==> src/rtl/cfg_wr_master.sv <==
// rtl/cfg_wr_master.sv - cfg write bus initiator with request FIFO and programmable inter-write gap
module cfg_wr_master #(
  parameter int ADDR_WIDTH = 32,
  parameter int DATA_WIDTH = 32,
  parameter int FIFO_DEPTH = 4,
  parameter int GAP_CYCLES = 1
) (
  input  logic                  clk,
  input  logic                  rst,
  input  logic                  req_vld,
  output logic                  req_rdy,
  input  logic [ADDR_WIDTH-1:0] req_addr,
  input  logic [DATA_WIDTH-1:0] req_data,
  output logic                  cfg_vld,
  output logic [ADDR_WIDTH-1:0] cfg_addr,
  output logic [DATA_WIDTH-1:0] cfg_data,
  output logic                  busy,
  output logic [15:0]           wr_cnt
);

  localparam int PTR_W = (FIFO_DEPTH < 2) ? 1 : $clog2(FIFO_DEPTH);
  localparam int CNT_W = $clog2(FIFO_DEPTH + 1);
  localparam int GAP_W = (GAP_CYCLES < 1) ? 1 : $clog2(GAP_CYCLES + 1);

  typedef enum logic {IDLE = 1'b0, GAP = 1'b1} state_t;

  state_t state, state_next;

  logic [ADDR_WIDTH-1:0] mem_addr [FIFO_DEPTH];
  logic [DATA_WIDTH-1:0] mem_data [FIFO_DEPTH];
  logic [PTR_W-1:0]      wr_ptr, rd_ptr;
  logic [CNT_W-1:0]      count, count_next;
  logic [GAP_W-1:0]      gap_cnt, gap_cnt_next;

  logic                  push, pop;
  logic                  cfg_vld_next;
  logic [ADDR_WIDTH-1:0] cfg_addr_next;
  logic [DATA_WIDTH-1:0] cfg_data_next;
  logic [15:0]           wr_cnt_next;
  logic                  req_rdy_next;
  logic                  busy_next;

  // req_rdy is registered from the post-update count, so it always mirrors "FIFO not full"
  assign push = req_vld && req_rdy;

  // FIFO storage: plain RAM, contents are don't-care while empty so no reset
  always_ff @(posedge clk) begin
    if (push) begin
      mem_addr[wr_ptr] <= req_addr;
      mem_data[wr_ptr] <= req_data;
    end
  end

  // FIFO pointers and occupancy; pointers wrap naturally since depth is a power of 2
  always_ff @(posedge clk or posedge rst) begin
    if (rst) begin
      wr_ptr <= '0;
      rd_ptr <= '0;
      count  <= '0;
    end else begin
      if (push) wr_ptr <= wr_ptr + PTR_W'(1);
      if (pop)  rd_ptr <= rd_ptr + PTR_W'(1);
      count <= count_next;
    end
  end

  // Occupancy after this edge's push/pop
  always_comb begin
    count_next = count;
    case ({push, pop})
      2'b10:   count_next = count + CNT_W'(1);
      2'b01:   count_next = count - CNT_W'(1);
      default: count_next = count;
    endcase
  end

  // FSM state register
  always_ff @(posedge clk or posedge rst) begin
    if (rst) state <= IDLE;
    else     state <= state_next;
  end

  // FSM next state: an issue enters GAP unless back-to-back mode; GAP ends on its last count
  always_comb begin
    state_next = state;
    case (state)
      IDLE: begin
        if (count != '0) state_next = (GAP_CYCLES == 0) ? IDLE : GAP;
      end
      GAP: begin
        if (gap_cnt == GAP_W'(1)) state_next = IDLE;
      end
      default: state_next = IDLE;
    endcase
  end

  // FSM outputs: pop/issue in IDLE, count down the idle gap in GAP
  always_comb begin
    pop           = 1'b0;
    cfg_vld_next  = 1'b0;
    cfg_addr_next = cfg_addr;
    cfg_data_next = cfg_data;
    wr_cnt_next   = wr_cnt;
    gap_cnt_next  = gap_cnt;
    case (state)
      IDLE: begin
        if (count != '0) begin
          pop           = 1'b1;
          cfg_vld_next  = 1'b1;
          cfg_addr_next = mem_addr[rd_ptr];
          cfg_data_next = mem_data[rd_ptr];
          wr_cnt_next   = wr_cnt + 16'd1;
          gap_cnt_next  = GAP_W'(GAP_CYCLES);
        end
      end
      GAP: begin
        gap_cnt_next = gap_cnt - GAP_W'(1);
      end
      default: ;
    endcase
  end

  // Status computed from next-state values so registered outputs line up with the FIFO/FSM
  always_comb begin
    req_rdy_next = (count_next != CNT_W'(FIFO_DEPTH));
    busy_next    = (count_next != '0) || (state_next != IDLE) || cfg_vld_next;
  end

  // Output and counter registers
  always_ff @(posedge clk or posedge rst) begin
    if (rst) begin
      cfg_vld  <= 1'b0;
      cfg_addr <= '0;
      cfg_data <= '0;
      wr_cnt   <= '0;
      gap_cnt  <= '0;
      req_rdy  <= 1'b0;
      busy     <= 1'b0;
    end else begin
      cfg_vld  <= cfg_vld_next;
      cfg_addr <= cfg_addr_next;
      cfg_data <= cfg_data_next;
      wr_cnt   <= wr_cnt_next;
      gap_cnt  <= gap_cnt_next;
      req_rdy  <= req_rdy_next;
      busy     <= busy_next;
    end
  end

endmodule

==> config.mk <==
export PLATFORM = ihp-sg13g2
export DESIGN_NAME = cfg_wr_master
export DESIGN_NICKNAME = d
export VERILOG_FILES = /design/src/rtl/cfg_wr_master.sv
export SDC_FILE = /design/constraint.sdc
export NUM_CORES = 1
export LEC_CHECK = 0
export ABC_CLOCK_PERIOD_IN_PS = 4300
export BUFFER_PORTS_ARGS = -buffer_cell sg13g2_buf_2
export CAP_MARGIN = 15
export CORE_MARGIN = 17
export CORE_UTILIZATION = 62
export DETAILED_ROUTE_END_ITERATION = 10
export GPL_ROUTABILITY_DRIVEN = 0
export PLACE_DENSITY = 0.86
export SYNTH_ARGS = -nofsm -noshare
export SYNTH_HDL_FRONTEND = slang
export SYNTH_SLANG_ARGS = --single-unit
==> constraint.sdc <==
create_clock -name clk -period 4.3 [get_ports clk]
set_input_delay 0.645 -clock clk [delete_from_list [all_inputs] [get_ports clk]]
set_output_delay 0.645 -clock clk [all_outputs]
set_load 0.02 [all_outputs]
==> results of run 1 <==
## registers in the layout (all words and copies together), names as in the netlist, 2 cells and up
name,count
cfg_addr,32
cfg_data,32
count,3
mem_addr,128
mem_data,128
rd_ptr,2
wr_cnt,16
wr_ptr,2
## metal layers
layer	GRT usage	up-vias
Metal5	0	-
Metal4	0	0
Metal3	0.1620	53
Metal2	0.2434	3701
Metal1	-	4294
## critical path, delay by kind of cell
family / cells / cell delay, ns
and+or+nand+nor: 2 / 0.58
buffers and inverters: 4 / 0.94
muxes: 1 / 0.22
## cell usage in the layout (no fill, tap or decap), types with 2 or more instances in the layout
cell,count
o21ai_1,5
xor2_1,9
nand2b_1,4
a22oi_1,2
buf_2,150
nand3b_1,3
mux2_1,320
buf_16,48
nand2_1,6
and3_1,3
buf_8,9
and4_1,3
xnor2_1,14
nand3_1,4
buf_1,87
dfrbpq_1,348
nor2_1,5
inv_1,2
mux4_1,64
tiehi,256
nand4_1,4
nor3_1,4
and2_1,3
a21oi_1,2
## synth_stat cells
cell        n
tiehi       1
and2_1      3
buf_1      10
or2_1       1
dfrbpq_1  348
buf_4       8
nand2_1     6
nor2b_1     1
a21oi_1     2
xnor2_1    14
and4_1      3
nor4_2      1
mux2_1    320
o21ai_1     5
xor2_1      9
buf_2      38
nand3_1     4
and3_1      3
nand3b_1    3
nor3_2      1
mux4_1     64
nand2b_1    4
a21o_1      1
inv_1       2
nor3_1      4
nand2_2     1
nand4_1     4
a22oi_1     2
nor2_1      5
## cell families (layout without fill, tap and decap cells)
family	after synthesis	in the layout	synth area share
buffers and inverters	58	297	0.02037
AND/OR/NAND/NOR	44	44	0.01670
other	1	256	0.0002716
XOR/XNOR	23	23	0.01249
AO/OA/AOI/OAI	10	10	0.003664
multiplexers	384	384	0.3085
flip-flops	348	348	0.6380
## through the flow
step / instance area, um^2 / worst slack (ns) / utilization / cells
global route: 32430 / 1.995 / 0.7680 / 1362
global placement: 30030 / 1.948 / 0.7112 / 1304
floorplan: 28570 / 1.859 / - / 1123
CTS: 32430 / 2.139 / 0.7680 / 1362
finish: 32430 / 2.093 / 0.7680 / 1362
detailed placement: 30030 / 1.841 / 0.7112 / 1304
## power by group through the flow
stage	Combinational [mW]	Sequential (mW)	Clock (mW)
after global routing	3.86	7.35	2.81
after floorplan	2.68	7.21	0
after global placement	3.50	7.20	0
final	3.60	7.22	2.68
after CTS	3.63	7.24	2.70
after detailed placement	3.58	7.26	0
## final timing paths
check / slack, ns / start / endpoint
max: 2.09 / req_vld / mem_data[0][10]
max in group asynchronous: 2.76 / rst / cfg_addr[2]
min: 0.29 / wr_cnt[7] / wr_cnt[7]
min reg2reg: 0.29 / wr_cnt[7] / wr_cnt[7]
min in group asynchronous: 0.77 / rst / rd_ptr[0]
max reg2reg: 2.23 / req_rdy / mem_data[0][10]
## cell type report
cell class	instances	area [um^2]	area share
clock buffers	57	2390	0.07368
clock inverters	1	10.89	0.0003357
inverters	2	10.89	0.0003357
multi-input cells	461	9123	0.2813
flip-flops and latches	348	17050	0.5257
tie cells	256	1858	0.05729
repair buffers	237	1992	0.06143
==> summary.txt, run 1 <==
Layout
  – Fillers: 1475
  – Share of cells above drive strength 1: 0.1549
  – NumNets Final: 1426
  – N_diodes: 0
  – Area growth, synth to finish: 21.37%

Detailed routing
  – Drt initial violations: roughly 420
  – Max layer used: Metal4
  – 1st-pass router iterations: 4
  – DRC Markers: 0
  – Post-DRT Antenna Nets: 0
  – Wl on Metal2: 23.91 mm
  – Vias: 8048
  – Metal4 WL: roughly 260 um
  – DR WL Metal3: just under 20 mm
  – Detailed Route WL: 43.81 mm
  – Wirelength per Cell: 32.16 um
  – DR vias/cell: around 6

Die
  – Die ar.: 58370 um^2
  – Vert. Die Dim: 241.6 um
  – Die width: 241.6 um
  – Taps Inserted: 0
  – # IOs: 150
  – Starting Density: 0.6328
  – Core area: 42230 um^2
  – Placement row count: 54

STA
  – Setup tns final: 0 ns
  – Slew headroom: 0.7051
  – Max-fanout violation count: 0
  – Final min period: ~2.2 ns
  – Setup-failing EPs final: 0
  – FMAX: 453.1 MHz
  – Final Hold Fails: 0
  – RSZ-0062 raised after global routing: false
  – Fin Hold WS: between 0.2 and 0.3 ns
  – Pins Over Slew Limit: 0
  – Slew of the pin with the lowest slew margin: roughly 0.74 ns
  – Period utilization: 0.5133
  – Layout Skew: 0.006165 ns

Pwr
  – Sequential power share: 0.535
  – Sw Share: 0.2142
  – VDD IR max: 0.004079 V
  – Power Density: approximately 420 nW/um^2
  – PnR Total Power: between 10 and 15 mW
  – Total leakage power: 888.6 nW
  – Net Switching: 2.893 mW
  – Internal power: ~11 mW
  – Comb power frac: 0.266
  – Clk network pwr share: 0.199

Status
  – Status: completed

Placed design
  – IO Port Bufs: around 150
  – DP Wirelength: 32.47 mm

Clock network
  – Post-CTS Setup Bufs: 0
  – CTS Buffer Depth: 3
  – Sink Count: 348
  – TritonCTS clock tree: done
  – Clk Latency, worst-skew pair: 0.32 ns
  – Post-CTS Resized: 0
  – Clk slew on worst S/H paths: about 0.030 ns
  – Clk root buf: buf_8
  – Hold-fix buffers, CTS: 0
  – H-tree Lvls: 3
  – Total CTS buffers: 53

Yosys
  – Post-Syn Instances: 868
  – Synth top area share: 0.6380
  – Synthesized flop and latch total: 348
  – Ranking of synthesized cells by area: dfrbpq_1, mux2_1, mux4_1, buf_2, xnor2_1
  – Syn. warnings: 1
  – Avg Cell Area, Syn: 30.79 um^2
  – Register area share after synthesis: 0.6380
  – Yosys top cell by area: dfrbpq_1
  – Cell variety after synth: 29
  – Cell Area, Synth: 26720 um^2

GRT
  – Initial antenna violation count: 0
  – Vias in the first global route: around 9000
  – Grt total ovfl: 0
  – Global-route wire length before repair: 67.87 mm
  – Largest net degree at the start of global routing: 9
  – GRT Util Overall: 0.09930

Setup path
  – Max incr delay on CP: between 0.4 and 0.5 ns
  – CP Cell Sequence: buf_2 > nand2_2 > nor3_1 > buf_1 > buf_1 > buf_1 > mux2_1
  – Critical Path RT: 4.49 ns
  – Reg2Reg Depth: 6
  – Worst Setup Start Kind: input pin
  – Most numerous cell on the critical path: buf_1
  – Crit path capture type: flip-flop
  – Slowest CP cell: nor3_1
  – CP max FO: 8
  – Crit path kind: input pin to flip-flop
  – WP data arrival: 2.40 ns

Job
  – Max_cap viols: 0

Min path
  – Hold Path Cell Cnt: 1
  – Hold Crit Class: flip-flop to flip-flop
Note: power is estimated with default switching activity, not from simulation.
==> run 2, diff against run 1 <==
ABC_CLOCK_PERIOD_IN_PS = 1900   (was 4300)
CORE_UTILIZATION = 52   (was 62)
PLACE_DENSITY = 0.76   (was 0.86)
clock period = 1.9 ns   (was 4.3 ns; I/O delays follow)
==> run 2 against run 1 <==
  * Cell count grew 1.0%
  * Sequential cell count did not move
  * Utilization shrank 12 points
  * Combinational power up 130%
  * Register-to-register slack got worse by 1.7 ns
  * Power grew 130%
  * Via count down 1.7%
  * Worst hold slack lost 0.11 ns
  * Die area grew 16%
  * Critical path depth fell by 2
  * Wire length fell by 2.5%
  * Global-route usage shrank 1.6 points
==> summary.txt, run 2 (same netlist as run 1, synthesis figures left out) <==
Layout
  – Largest registers: mem_addr (128), mem_data (128)
  – NumNets Final: 1440 (+0.98%)
  – Most frequent cells in the layout: dfrbpq_1, mux2_1, tiehi
  – Leading cell type in the layout, fill and taps excluded: dfrbpq_1
  – Share of cells above drive strength 1: 0.1722 (+0.01732)
  – Area growth, synth to finish: 22.07%
  – N_diodes: 0 (unchanged)
  – Final instance area: 32620 um^2 (+0.58%)

STA
  – Final Hold Fails: 0 (unchanged)
  – Period utilization: 0.7397
  – Fin Hold WS: 0.1753 ns (-0.1115 ns)
  – Pins Over Slew Limit: 0 (unchanged)
  – Setup-failing EPs final: 0 (unchanged)
  – Slew headroom: 0.8496 (+0.1445)
  – Min setup slack post-route: 0.4946 ns (-1.598 ns)
  – Setup tns final: 0 ns (unchanged)
  – Layout Skew: 0.009519 ns (+0.003355 ns)
  – Max-fanout violation count: 0 (unchanged)
  – Slew of the pin with the lowest slew margin: 0.3770 ns (-0.3624 ns)
  – RSZ-0062 raised after global routing: false
  – Final min period: 1.405 ns
  – FMAX: 711.6 MHz

GRT
  – Initial antenna violation count: 0 (unchanged)
  – Largest net degree at the start of global routing: 9 (unchanged)
  – Vias in the first global route: 9142 (-0.44%)
  – Metal4 Track Usage GR: 0 (unchanged)
  – Grt total ovfl: 0 (unchanged)
  – GR Util Metal2: 0.2016 (-0.04176)
  – Global-route wire length before repair: 66.48 mm (-2.1%)
  – Metal3 Use GR: 0.1370 (-0.02501)
  – GRT busiest layer: Metal2
  – GRT Util Overall: 0.08300 (-0.01630)

Detailed routing
  – Wl on Metal2: 23.02 mm (-3.8%)
  – DR vias/cell: 5.752 (-2.7%)
  – DR WL Metal3: 19.56 mm (-0.38%)
  – DRC Markers: 0 (unchanged)
  – 1st-pass router iterations: 4 (unchanged)
  – Drt initial violations: 279 (-34%)
  – Detailed Route WL: 42.71 mm (-2.5%)
  – Vias: 7915 (-1.7%)
  – Wirelength per Cell: 31.04 um (-3.5%)
  – Post-DRT Antenna Nets: 0 (unchanged)
  – Metal4 WL: 129 um (-49%)

Clock network
  – Clk root buf: buf_8
  – H-tree Lvls: 3 (unchanged)
  – Clk Latency, worst-skew pair: 0.32 ns (about the same)
  – Sink Count: 348 (unchanged)
  – Post-CTS Setup Bufs: 0 (unchanged)
  – TritonCTS clock tree: done
  – Post-CTS Resized: 0 (unchanged)
  – CTS Buffer Depth: 3 (unchanged)
  – Clk slew on worst S/H paths: 0.03 ns (about the same)
  – Hold-fix buffers, CTS: 0 (unchanged)
  – Total CTS buffers: 53 (unchanged)

Min path
  – Hold Crit Class: input pin to flip-flop

Die
  – Die width: 260.7 um (+7.9%)
  – Starting Density: 0.5300 (-0.1028)
  – Core area: 50420 um^2 (+19%)
  – Placement row count: 59 (+9.3%)
  – Die ar.: 67960 um^2 (+16%)
  – Vert. Die Dim: 260.7 um (+7.9%)
  – Taps Inserted: 0 (unchanged)
  – # IOs: 150 (unchanged)

Pwr
  – VDD IR max: 0.01272 V (+210%)
  – Total leakage power: 1373 nW (+55%)
  – Power Density: 935.8 nW/um^2 (+120%)

Status
  – Status: completed

Placed design
  – Pre-CTS setup slack: 0.3738 ns (-1.468 ns)
  – DP Wirelength: 32.25 mm (-0.68%)
  – IO Port Bufs: 149 (unchanged)
  – DP Area: 30220 um^2 (+0.63%)

Setup path
  – Terminus of the critical flop-to-flop path: mem_data[1][17]
  – Crit path capture type: flip-flop
  – Critical Path RT: 2.10 ns (-2.39 ns)
  – CP startpoint: req_rdy
  – Crit path kind: flip-flop to flip-flop
  – CP max FO: 8 (unchanged)
  – Reg-to-reg slack, setup: 0.49 ns (-1.74 ns)
  – Critical Path End: mem_data[1][17]
  – Worst Setup Start Kind: flip-flop
  – Critical R2R Launch: req_rdy
  – Reg2Reg Depth: 5 (-1)
  – WP data arrival: 1.60 ns (-0.80 ns)

Job
  – Max_cap viols: 0 (unchanged)
run 2: cell count changes in the layout (fill, tap and decap cells not counted):
cell,before,now
inv_1,2,1
buf_8,9,11
buf_2,150,171
buf_1,87,76
buf_4,0,2
inv_2,0,1
run 2: final cells by class:
type,instances,area [um^2]
Clock buffer,57,2390
Tie cell,256,1858
Clock inverter,1,10.89
Multi-Input combinational cell,461,9123
Inverter,2,12.70
Sequential cell,348,17050
Timing Repair Buffer,251,2179
Fill cell,2206,17800
run 2: through the flow:
step	std cells	utilization	total power, mW
3_3_place_gp	1318	0.5994	24.43
5_1_grt	1376	0.6470	31.80
6_report	1376	0.6470	30.53
2_1_floorplan	1123	-	22.36
3_5_place_dp	1318	0.5994	24.62
4_1_cts	1376	0.6470	30.75
run 2: power by group:
group,switching (mW),internal [mW]
clock,2.07,4.00
combinational,3.05,5.10
sequential,1.30,15.0
run 2: worst min-delay path by stage:
stage / from / end / slack [ns] / cells past startpoint
after global placement: wr_cnt[15] / wr_cnt[15] / 0.28 / 1
after detailed placement: wr_cnt[15] / wr_cnt[15] / 0.27 / 1
final: req_addr[14] / mem_addr[2][14] / 0.18 / 2
after CTS: req_data[31] / mem_data[2][31] / 0.15 / 2
after floorplan: gap_cnt / busy / 0.27 / 1
after global routing: req_data[31] / mem_data[2][31] / 0.14 / 2
run 2: worst max-delay path: stages (launching register included):
cell	delay [ns]
dfrbpq_1	0.25
nand3_1	0.19
nor2_1	0.14
buf_2	0.19
buf_1	0.28
mux2_1	0.22
run 2: routing by layer:
layer   part of all wire  vias up
Metal1                 -     4314
Metal2              0.54     3572
Metal3              0.46       29
Metal4            0.0030        0
Metal5                 0        -
